### src/rtl/seq_ser_pkg.sv
// Shared types and sizing helpers for the sequence-detector feeder (seq_serializer).
// Optional feature macro: SER_PARITY_EN appends one even-parity bit to every word.
package seq_ser_pkg;

   typedef enum logic [1:0] {
      S_IDLE  = 2'b00,
      S_SHIFT = 2'b01,
      S_GAP   = 2'b10
   } state_t;

`ifdef SER_PARITY_EN
   localparam int PARITY_BITS = 1;
`else
   localparam int PARITY_BITS = 0;
`endif

   // Width of a down-counter holding values 0..n-1, never narrower than one bit.
   function automatic int cnt_width(input int n);
      return (n <= 2) ? 1 : $clog2(n);
   endfunction

endpackage

### src/rtl/seq_ser_shreg.sv
// Load/shift register for seq_serializer; exposes the head bit of the value being written.
// With SER_PARITY_EN defined the loaded word carries a trailing even-parity bit.
module seq_ser_shreg
   import seq_ser_pkg::*;
#(
   parameter int WIDTH     = 8,
   parameter int MSB_FIRST = 1
) (
   input  logic             clock,
   input  logic             reset,
   input  logic             load,
   input  logic             shift,
   input  logic [WIDTH-1:0] data_in,
   output logic             head_next
);

   localparam int NBITS = WIDTH + PARITY_BITS;

   logic [NBITS-1:0] shreg;
   logic [NBITS-1:0] shreg_next;
   logic [NBITS-1:0] load_word;

   // The parity bit sits at the far end so it always leaves after the data bits.
   always_comb begin
`ifdef SER_PARITY_EN
      if (MSB_FIRST != 0) begin
         load_word = {data_in, ^data_in};
      end else begin
         load_word = {^data_in, data_in};
      end
`else
      load_word = data_in;
`endif
   end

   always_comb begin
      shreg_next = shreg;
      if (load) begin
         shreg_next = load_word;
      end else if (shift) begin
         if (MSB_FIRST != 0) begin
            shreg_next = {shreg[NBITS-2:0], 1'b0};
         end else begin
            shreg_next = {1'b0, shreg[NBITS-1:1]};
         end
      end
   end

   assign head_next = (MSB_FIRST != 0) ? shreg_next[NBITS-1] : shreg_next[0];

   always_ff @(posedge clock) begin
      if (reset) begin
         shreg <= '0;
      end else begin
         shreg <= shreg_next;
      end
   end

endmodule

### src/rtl/seq_serializer.sv
// Parallel-to-serial feeder for the sequence detector: valid/ready word input, one bit per clock out.
// Optional feature macro: SER_PARITY_EN (even-parity bit after each word, NBITS = WIDTH+1).
module seq_serializer
   import seq_ser_pkg::*;
#(
   parameter int WIDTH      = 8,
   parameter int GAP_CYCLES = 0,
   parameter int MSB_FIRST  = 1
) (
   input  logic             clock,
   input  logic             reset,
   input  logic [WIDTH-1:0] data_in,
   input  logic             data_valid,
   output logic             data_ready,
   output logic             seq_out,
   output logic             seq_valid,
   output logic             busy,
   output logic             word_done
);

   localparam int NBITS = WIDTH + PARITY_BITS;
   localparam int BIT_W = cnt_width(NBITS);
   localparam int GAP_W = cnt_width(GAP_CYCLES);
   localparam bit BACK_TO_BACK = (GAP_CYCLES == 0);

   state_t           state;
   state_t           state_next;
   logic [BIT_W-1:0] bitcnt;
   logic [BIT_W-1:0] bitcnt_next;
   logic [GAP_W-1:0] gapcnt;
   logic [GAP_W-1:0] gapcnt_next;
   logic             last_bit;
   logic             accept;
   logic             load;
   logic             shift;
   logic             head_next;

   seq_ser_shreg #(
      .WIDTH     (WIDTH),
      .MSB_FIRST (MSB_FIRST)
   ) u_shreg (
      .clock     (clock),
      .reset     (reset),
      .load      (load),
      .shift     (shift),
      .data_in   (data_in),
      .head_next (head_next)
   );

   // Without a gap, the last bit cycle doubles as an accept window for a seamless stream.
   assign last_bit   = (state == S_SHIFT) && (bitcnt == '0);
   assign data_ready = !reset && ((state == S_IDLE) || (BACK_TO_BACK && last_bit));
   assign accept     = data_valid && data_ready;

   always_comb begin
      state_next  = state;
      bitcnt_next = bitcnt;
      gapcnt_next = gapcnt;
      load        = 1'b0;
      shift       = 1'b0;
      unique case (state)
         S_IDLE: begin
            if (accept) begin
               load        = 1'b1;
               bitcnt_next = BIT_W'(NBITS - 1);
               state_next  = S_SHIFT;
            end
         end
         S_SHIFT: begin
            if (bitcnt != '0) begin
               shift       = 1'b1;
               bitcnt_next = bitcnt - BIT_W'(1);
            end else if (accept) begin
               load        = 1'b1;
               bitcnt_next = BIT_W'(NBITS - 1);
            end else if (GAP_CYCLES > 0) begin
               gapcnt_next = GAP_W'(GAP_CYCLES - 1);
               state_next  = S_GAP;
            end else begin
               state_next  = S_IDLE;
            end
         end
         S_GAP: begin
            if (gapcnt == '0) begin
               state_next  = S_IDLE;
            end else begin
               gapcnt_next = gapcnt - GAP_W'(1);
            end
         end
         default: begin
            state_next = S_IDLE;
         end
      endcase
   end

   // Outputs are registered from the next-state values so they line up with the state they describe.
   always_ff @(posedge clock) begin
      if (reset) begin
         state     <= S_IDLE;
         bitcnt    <= '0;
         gapcnt    <= '0;
         seq_out   <= 1'b0;
         seq_valid <= 1'b0;
         busy      <= 1'b0;
         word_done <= 1'b0;
      end else begin
         state     <= state_next;
         bitcnt    <= bitcnt_next;
         gapcnt    <= gapcnt_next;
         seq_out   <= (state_next == S_SHIFT) && head_next;
         seq_valid <= (state_next == S_SHIFT);
         busy      <= (state_next != S_IDLE);
         word_done <= (state_next == S_SHIFT) && (bitcnt_next == '0);
      end
   end

endmodule

### config.mk
export PLATFORM = asap7
export DESIGN_NAME = seq_serializer
export DESIGN_NICKNAME = d
export VERILOG_FILES = /design/src/rtl/seq_ser_pkg.sv /design/src/rtl/seq_ser_shreg.sv /design/src/rtl/seq_serializer.sv
export SDC_FILE = /design/constraint.sdc
export NUM_CORES = 1
export LEC_CHECK = 0
export ABC_AREA = 1
export BUFFER_PORTS_ARGS = -buffer_cell BUFx4_ASAP7_75t_R
export CORE_MARGIN = 2
export CORE_UTILIZATION = 57
export CORNER = TC
export DETAILED_ROUTE_END_ITERATION = 8
export PLACE_DENSITY = 0.83
export SETUP_SLACK_MARGIN = 2.0
export SLEW_MARGIN = 30
export SYNTH_ARGS = -nofsm -noshare
export SYNTH_HDL_FRONTEND = slang
export SYNTH_SLANG_ARGS = --single-unit
### constraint.sdc
# times in ps, capacitances in fF
create_clock -name clock -period 460 [get_ports clock]
set_clock_uncertainty 20 [all_clocks]
set_input_delay 92 -clock clock [delete_from_list [all_inputs] [get_ports clock]]
set_output_delay 92 -clock clock [all_outputs]
set_load 0.5 [all_outputs]
# [Word level (Yosys, flattened, before mapping)]
# Index checks and enable logic that the tools add are counted.
# Widths: inputs -> output; s select.
[word_totals] register_bits=18 in_bits=11 out_inout_bits=5
[classes] n_addsub=2 n_eq_ne=3 mux=16 reduce_logical=13
[op_table] op="$mux 8" count=2
[op_table] op="$mux 2" count=4
[op_table] op="$logic_not 3->1" count=2
[op_table] op="$mux 3" count=2
[op_table] op="$pmux 2 s3" count=1
[op_table] op="$pmux 3 s2" count=1
[op_table] op="$logic_and 1x1->1" count=5
[op_table] op="$mux 1" count=5
[op_table] op="$eq 2x1->1 const B" count=2
[op_table] op="$reduce_bool 2->1" count=2
[op_table] op="$reduce_bool 3->1" count=1
[op_table] op="$sub 3x1->3 const B" count=1
[op_table] op="$eq 2x2->1 const B" count=1
[op_table] op="$logic_not 2->1" count=1
[op_table] op="$pmux 1 s2" count=1
[op_table] op="$logic_not 1->1" count=1
[op_table] op="$logic_or 1x1->1" count=1
[op_table] op="$sub 1x1->1 const B" count=1

# [Logic depth before layout (Yosys ltp)]
# Gate-level depths: netlist (run 1).
[logic_depth] word_depth=10 mapped_depth=6 ltp_nobuf=6

# [Hierarchy]
# A second synthesis (run 1) with hierarchy kept.
[hier_totals] cells_unflattened=95 hier_area_um2=11.518
[by_module_without_submodules] module="seq_ser_shreg" instances=1 cells_each=53 area_each_um2=6.546 seq_area_each_um2=2.333
[by_module_without_submodules] module="seq_serializer" instances=1 cells_each=42 area_each_um2=4.972 seq_area_each_um2=1.750

# [Worst setup path after synthesis (run 1)]
# Ideal clock, no wire load.
[synth_path] path_kind="register to output" start="register bitcnt[1]" end="output data_ready" arrival_ps=165.1 required_ps=348.0 path_slack_ps=182.9 path_stages_with_launch=5 path_cell_list="DFFHQNx1 -> NAND2x2 -> OAI21x1 -> BUFx3 -> AND2x2"
[synth_between] elab_chain_len=4
[synth_rtl] item="from (decl)" line_no="seq_serializer.sv:28" text="logic [BIT_W-1:0] bitcnt;"
[synth_rtl] item="from (signal assigned)" line_no="seq_serializer.sv:108" text="bitcnt <= bitcnt_next;"
[synth_rtl] item="$logic_not 3->1" line_no="seq_serializer.sv:51" text="assign last_bit = (state == S_SHIFT) && (bitcnt == '0);"
[synth_rtl] item="$logic_and 1x1->1" line_no="seq_serializer.sv:51"
[synth_rtl] item="$logic_or 1x1->1" line_no="seq_serializer.sv:52" text="assign data_ready = !reset && ((state == S_IDLE) || (BACK_TO_BACK && last_bit));"
[synth_rtl] item="$logic_and 1x1->1" line_no="seq_serializer.sv:52"
[synth_rtl] item="to (decl)" line_no="seq_serializer.sv:14" text="output logic data_ready,"
# Every way passes these cells.

# [Worst setup path after layout (run 1)]
# Ends and elaborated chain as after synthesis.

==> flow_summary.toml, run 1 <==
[power_and_ir_drop]
intPower_mw = 0.0575
p_leak_nw = 10.9
clkPwrFrac_pct = 27.5
p_sw_mw = 0.0249
peakVddDrop_uv = 1680
swShare_pct = 30.2
power_density_nw_per_um2 = 6180
comb_power_share_pct = 22.3
seqPwrFrac_pct = 50.1

[cells_and_area]
syn_to_final_growth_pct = 21.5
utilization_pct = 76.2
num_antenna_cells = 0
final_common_cell = "AOI21x1"
multi_input_area_um2 = 5.69
fillerInstances = 94
post_layout_nonfiller_instances = 134
nNetsFinal = 116
drive_above_1_share_pct = 26.9
layout_common_cells = "AOI21x1, INVx1, BUFx4, DFFHQNx1, NAND2x1"
ff_latch_area_um2 = 4.08

[critical_path]
cp.arrival_ps = 258
crit_buf_inv = 1
path_delay_family = "flip-flops"
cp_slowest_cell = "DFFHQNx1"
worst_setup_path_end_kind = "output pin"
path_cells = "NAND2x2 -> OAI21x1 -> AND2x2 -> BUFx4"
crit_path_start_kind = "register"
worstPathMaxFanout = 13
critical_path_required_ps = 348
crit_type = "register to output pin"
max_stage_delay_ps = 75

[clock_network]
cts_setup_buffers = 0
cts-resized-gates = 0
ctsHoldBuffers = 0
cts_root_buffer = "BUFx2"
clkTransAtPathRegs_ps = 27
clock_latency_ps = 43
h-tree-depth = 1
numClockSinks = 14
ctsLongestPathBuffers = 2
cts_tree = "done"
cts_made_buffers = 3

[synthesis]
ys_seq_elements = 14
synth_cells = 89
synth_top_cell_area_share_pct = 37.2
avgSynthCellArea_um2 = 0.123
synth.distinct_cells = 19
yosys.area.top_type = "DFFHQNx1"
yosysWarnings = 1
synth_nets = 100
synth_area_leaders = "DFFHQNx1, AOI21x1, NAND2x1"
synthesis.area_um2 = 11.0
ys_seq_area_share_pct = 37.2

[min_path]
hp-class = "register to register"

[timing]
worst_pin_slew_ps = 117
layout_min_cycle_time_ps = 370
fin_ws_ps = 90.2
finalSetupTns_ps = 0
slew_headroom_pct = 63.5
slew_violations = 0
finalHoldViolCount = 0
rsz0062_at_grt = "no"
finalSetupViolCount = 0
post-route-period-util_pct = 80.4
holdWs_ps = 51.4
fmax_ghz = 2.70

[global_routing]
grt_pass1_wl_um = 306
grt_util_all_layers_pct = 3.54
grt_pass1_vias = 711
grt_max_degree = 15
overflow = 0

[routing]
drt_iter0_drc = 44
viasPerCell = 5.25
dr.pass1.iters = 2
ant_nets = 0
wl_per_cell_um = 1.33
drc = 0
routed_wl_um = 178
via_count = 703

[floorplan]
die_area_um2 = 70.3
core-area_um2 = 17.5
io_pins = 16
rows = 15
die_h_um = 8.39
start_util_pct = 62.7
die_x_um = 8.39

[place]
gp_congestion = 0.510
dpl.hpwl_um = 148
port_buffers = 15
placed_cells = 130
pre_cts_ws_ps = 142

[flow_run]
drv_cap = 0

[run_status]
outcome = "completed"
-- power groups by stage --
| stage | sequential (mW) | combinational, mW | clock [mW] |
|---|---|---|---|
| 2_1_floorplan | 0.0426 | 0.0144 | 0 |
| 3_3_place_gp | 0.0428 | 0.0184 | 0 |
| 3_5_place_dp | 0.0429 | 0.0186 | 0 |
| 4_1_cts | 0.0413 | 0.0186 | 0.0228 |
| 5_1_grt | 0.0414 | 0.0195 | 0.0246 |
| 6_report | 0.0413 | 0.0184 | 0.0227 |
-- cells in the mapped netlist, drive strengths merged --
master / instances
AND2: 3
AO21: 4
AOI21: 19
AOI22: 1
BUF: 4
DFFHQN: 14
INV: 17
NAND2: 12
NAND3: 1
NOR2: 10
OA211: 1
OAI21: 2
OR4: 1
-- final cells by class --
cell class	count	area share (%)
timing repair buffer	15	11.5
clock buffer	4	2.52
inverter	17	6.13
tap	30	6.56
multi-input combinational	54	42.7
sequential	14	30.6
-- worst register-to-register path, delay by kind of cell (launching register included) --
family             cells  stage delay, ps
and+or+nand+nor        3              91
AOI/OAI and AO/OA      2              71
DFF                    1              75
-- state kept, by name, summed over array words and instances (netlist names) --
register,flops
word_done,1
seq_valid,1
u_shreg.shreg,8
bitcnt,3
seq_out,1
-- per-layer routing --
layer  wire length (um)  global-route usage (%)  part of all wire [%]
M2                   66                    6.59                    37
M3                   74                    6.27                    42
M4                   14                    1.83                   7.9
M5                   22                    2.93                    12
M6                    0                       0                     0
M7                    0                       0                     0
-- per-stage QoR --
| step | area [um2] | total power [mW] |
|---|---|---|
| after floorplan | 11.0 | 0.0570 |
| after global placement | 13.0 | 0.0612 |
| after detailed placement | 13.0 | 0.0614 |
| after CTS | 13.3 | 0.0828 |
| after global routing | 13.3 | 0.0856 |
| final | 13.3 | 0.0824 |
-- kinds of logic (layout without fill, tap and decap cells) --
kind of cell,Yosys count,in the layout,synth area share [%]
and+or+nand+nor,27,27,23.9
DFF,14,14,37.2
buffers and inverters,21,36,10.9
AOI/OAI and AO/OA,27,27,27.9
-- final timing paths --
kind	startpoint	to	slack, ps	depth (start not counted)
worst max-delay path	bitcnt[1]	data_ready	90	4
worst min-delay path	u_shreg.shreg[0]	u_shreg.shreg[1]	51	3
worst max register to register	bitcnt[1]	u_shreg.shreg[0]	189	5
worst min register to register	u_shreg.shreg[0]	u_shreg.shreg[1]	51	3
(Power assumes the default switching activity.)
==> run 2: changes to the inputs <==
- CORE_UTILIZATION: 57 -> 48
- PLACE_DENSITY: 0.83 -> 0.74
- clock period: 460 -> 300 ps (I/O delays scaled with it)
==> run 2 against run 1 <==
First-iteration DRC count is 89% lower. Combinational power is 73% higher. Largest cell class unchanged. Register-to-register slack worse by 120 ps. Design area is 3.4% higher. Utilization is 12 points lower. Count of clock-buffer cells in the layout is 1 lower. Cell count is 6.0% higher.
==> flow_summary.toml, run 2 (synthesis results as in run 1) <==
[run_status]
outcome = "completed"

[global_routing]
grt_pass1_wl_um = 328
busiest_layer = "M2"
grt_util_m4_pct = 1.64
grt_util_all_layers_pct = 3.32
grt_pass1_vias = 771
grt_max_degree = 15
use_m3_pct = 5.73
use_m2_pct = 6.96
overflow = 0

[critical_path]
worstPathMaxFanout = 6
critical_path_required_ps = 220
crit_path_start_kind = "register"
path_cells = "INVx5 -> OAI21x1 -> AND2x2 -> BUFx4"
cp_slowest_cell = "DFFHQNx2"
cp.arrival_ps = 195
max_stage_delay_ps = 72
worst_setup_path_end_kind = "output pin"
crit_type = "register to output pin"

[clock_network]
h-tree-depth = 1
numClockSinks = 14
clock_latency_ps = 42
ctsHoldBuffers = 0
cts_tree = "done"
clkTransAtPathRegs_ps = 25
ctsLongestPathBuffers = 2
cts_root_buffer = "BUFx2"
cts_made_buffers = 3

[routing]
drc = 0
drt_iter0_drc = 5
viasPerCell = 5.05
ant_nets = 0
routed_wl_um = 187
dr.pass1.iters = 4
wl_per_cell_um = 1.32
via_count = 717

[timing]
slew_headroom_pct = 69.4
finalSetupViolCount = 0
finalHoldViolCount = 0
fmax_ghz = 3.63
rsz0062_at_grt = "no"
finalSetupTns_ps = 0
worst_pin_slew_ps = 97.8
layout_min_cycle_time_ps = 275
slew_violations = 0
post-route-period-util_pct = 91.7

[cells_and_area]
syn_to_final_growth_pct = 25.7
reg_top3 = "u_shreg.shreg: 8 flops, bitcnt: 3 flops"
regMostFlops = "u_shreg.shreg"
utilization_pct = 63.9
num_antenna_cells = 0
nNetsFinal = 121
drive_above_1_share_pct = 30.6
layout_common_cells = "AOI21x1, INVx1, BUFx4, DFFHQNx1, NAND2x1"
final_cell_area_um2 = 13.8
final_common_cell = "AOI21x1"
largest_reg_flops = 8

[power_and_ir_drop]
clkPwrFrac_pct = 22.4
intPower_mw = 0.0844
p_sw_mw = 0.0374
comb_power_share_pct = 26.2
peakVddDrop_uv = 2990
seqPwrFrac_pct = 51.4
swShare_pct = 30.7
power_density_nw_per_um2 = 8850
p_leak_nw = 11.6

[floorplan]
die_h_um = 8.78
core-area_um2 = 21.6
die_area_um2 = 77.1
start_util_pct = 50.8
rows = 17
io_pins = 16
die_x_um = 8.78

[place]
dpl_cell_area_um2 = 13.2
port_buffers = 15
gp_congestion = 0.504
dpl.hpwl_um = 147

[min_path]
hp-class = "primary input to register"

[flow_run]
drv_cap = 0
==> run 2: area by class of cell <==
type | count | area (um2)
fillers | 127 | 7.79
multi-input cells | 54 | 5.69
flip-flops and latches | 14 | 4.10
repair buffers | 20 | 1.97
well taps | 34 | 0.991
inverters | 17 | 0.816
clock buffers | 3 | 0.219
==> run 2: per-stage QoR <==
stage | hold WS, ps | power, mW | worst slack (ps) | instances
global placement | 52.2 | 0.0945 | 42.8 | 135
finish | 25.3 | 0.122 | 24.8 | 142
detailed placement | 53.3 | 0.0948 | 37.2 | 135
CTS | 24.7 | 0.122 | 8.67 | 141
global route | 23.3 | 0.126 | 18.3 | 142
floorplan | 48.8 | 0.0874 | 54.9 | 89
==> run 2: final timing paths <==
path	start	to	slack, ps	cells past startpoint
worst min register to register	u_shreg.shreg[7]	seq_out	52	3
worst min-delay path	data_in[3]	u_shreg.shreg[3]	25	3
worst max register to register	seq_valid	u_shreg.shreg[3]	65	7
worst max-delay path	seq_valid	data_ready	25	4
==> run 2: timing repair <==
item,CTS,global route
gates resized for setup,1,0
cloned,0,0
setup buffers,3,1
endpoints found under the hold margin,0,0
pin swaps,0,1
setup endpoints to repair,1,1
==> run 2: worst max-delay path: cells and delay by family, from the launching register on <==
| family | cells | cell delay, ps |
|---|---|---|
| AOI/OAI and AO/OA | 1 | 16 |
| buffers and inverters | 2 | 41 |
| DFF | 1 | 72 |
| and+or+nand+nor | 1 | 23 |
==> run 2: layer usage <==
layer,wire length (um),up-vias
M7,0,-
M6,0,0
M5,11,0
M4,12,16
M3,84,27
M2,78,358
M1,-,316
==> run 2: power by group through the flow <==
stage	registers [mW]	clock network (mW)	logic, mW
2_1_floorplan	0.0654	0	0.0221
3_3_place_gp	0.0657	0	0.0288
3_5_place_dp	0.0658	0	0.0290
4_1_cts	0.0627	0.0275	0.0316
5_1_grt	0.0629	0.0296	0.0336
6_report	0.0627	0.0274	0.0319
==> run 3: changes to the inputs <==
- CORE_UTILIZATION: 48 -> 51
- CTS_BUF_LIST: not set -> BUFx8_ASAP7_75t_R
- PLACE_DENSITY: 0.74 -> 0.78
==> run 3 against run 2 <==
Critical path depth unchanged. Die area down 3.2%. Cell count down 0.70%. First-iteration DRC count rose to 3.0 times the previous value. Largest power group is now the clock network. Largest cell class unchanged.
==> flow_summary.toml, run 3 (synthesis results as in run 1) <==
[critical_path]
path_cells = "NAND2x2 -> OAI21x1 -> AND2x2 -> BUFx4"
cp_slowest_cell = "DFFHQNx1"
startpoint = "bitcnt[0]"
worstPathMaxFanout = 3
worst_setup_path_end_kind = "output pin"
crit_path_start_kind = "register"
cp.arrival_ps = 196
rr_startpoint = "bitcnt[0]"
critical_path_required_ps = 220
crit_type = "register to output pin"
max_stage_delay_ps = 62

[power_and_ir_drop]
swShare_pct = 24.9
intPower_mw = 0.120
totalPowerFinal_mw = 0.160
peakVddDrop_uv = 4700
p_leak_nw = 12.3
p_sw_mw = 0.0398
clkPwrFrac_pct = 40.2
seqPwrFrac_pct = 39.8
comb_power_share_pct = 20.1
power_density_nw_per_um2 = 11200

[cells_and_area]
largest_reg_flops = 8
regMostFlops = "u_shreg.shreg"
multi_input_area_um2 = 5.69
reg_top3 = "u_shreg.shreg: 8 flops, bitcnt: 3 flops"
layout_common_cells = "AOI21x1, INVx1, BUFx4, DFFHQNx1, NAND2x1"
nNetsFinal = 121
ff_latch_area_um2 = 4.10
syn_to_final_growth_pct = 29.5
final_common_cell = "AOI21x1"
drive_above_1_share_pct = 31.2
fillerInstances = 105
num_antenna_cells = 0

[routing]
dr.pass1.iters = 3
viasPerCell = 5.21
wl_per_cell_um = 1.33
drc = 0
routed_wl_um = 187
drt_iter0_drc = 15
ant_nets = 0
via_count = 735

[clock_network]
cts_root_buffer = "BUFx8"
ctsHoldBuffers = 0
cts_made_buffers = 3
ctsLongestPathBuffers = 2
cts_tree = "done"
clock_latency_ps = 43
h-tree-depth = 1
numClockSinks = 14
clkTransAtPathRegs_ps = 13

[timing]
worst_pin_slew_ps = 95.6
slew_violations = 0
holdWs_ps = 27.3
fmax_ghz = 3.63
slew_headroom_pct = 70.1
rsz0062_at_grt = "no"
finalSetupViolCount = 0
finalSetupTns_ps = 0
post-route-period-util_pct = 91.9
layout_min_cycle_time_ps = 276
finalHoldViolCount = 0

[global_routing]
grt_util_all_layers_pct = 3.23
overflow = 0
grt_pass1_vias = 690
grt_pass1_wl_um = 318
grt_max_degree = 15

[flow_run]
drv_cap = 0

[place]
dpl.hpwl_um = 151
gp_congestion = 0.486
port_buffers = 15

[floorplan]
rows = 16
start_util_pct = 56.0
die_x_um = 8.64
core-area_um2 = 19.6
die_h_um = 8.64
die_area_um2 = 74.6
io_pins = 16

[run_status]
outcome = "completed"

[min_path]
hp-class = "primary input to register"
hold_start = "data_in[6]"
## run 3: final cells by class
type / instances / area share, %
Clock buffer: 4 / 4.93
Timing Repair Buffer: 20 / 13.9
Tap cell: 32 / 6.57
Sequential cell: 14 / 28.9
Inverter: 17 / 5.75
Multi-Input combinational cell: 54 / 40.0
## run 3: power by group through the flow
stage / Combinational (mW) / Sequential, mW / Clock (mW)
after floorplan: 0.0221 / 0.0654 / 0
after global placement: 0.0288 / 0.0657 / 0
after detailed placement: 0.0290 / 0.0658 / 0
after CTS: 0.0317 / 0.0634 / 0.0649
after global routing: 0.0335 / 0.0636 / 0.0663
final: 0.0320 / 0.0635 / 0.0641
## run 3: worst paths after layout
path / endpoint / slack (ps) / depth (start not counted)
worst max register to register: u_shreg.shreg[7] / 59 / 7
worst min-delay path: u_shreg.shreg[6] / 27 / 3
worst max-delay path: data_ready / 24 / 4
worst min register to register: u_shreg.shreg[4] / 53 / 3
## run 3: stage by stage
step	worst slack (ps)	std cells	utilization [%]	cell area (um2)
2_1_floorplan	54.9	89	-	11.0
3_3_place_gp	42.8	133	67.0	13.1
3_5_place_dp	39.4	133	67.0	13.1
4_1_cts	7.56	140	72.0	14.1
5_1_grt	21.8	141	72.5	14.2
6_report	24.2	141	72.5	14.2
## run 3: critical path: cells and delay by family (launching register included)
family                 cells  cell delay (ps)
buffers and inverters      1               25
AND/OR/NAND/NOR            2               48
AO/OA/AOI/OAI              1               17
flip-flops                 1               62
## run 3: timing repair
item	in CTS	in global routing
setup endpoints to repair	1	1
gates resized for setup	1	0
pin swaps	0	1
setup buffers	3	1
## run 3: metal layers
metal | part of all wire [%] | wire [um] | global-route usage (%) | vias to the layer above
M6 | 0 | 0 | 0 | 0
M3 | 44 | 82 | 5.58 | 38
M5 | 4.3 | 8 | 1.25 | 0
M7 | 0 | 0 | 0 | -
M2 | 40 | 75 | 7.13 | 370
M1 | - | - | - | 317
M4 | 11 | 20 | 1.93 | 10
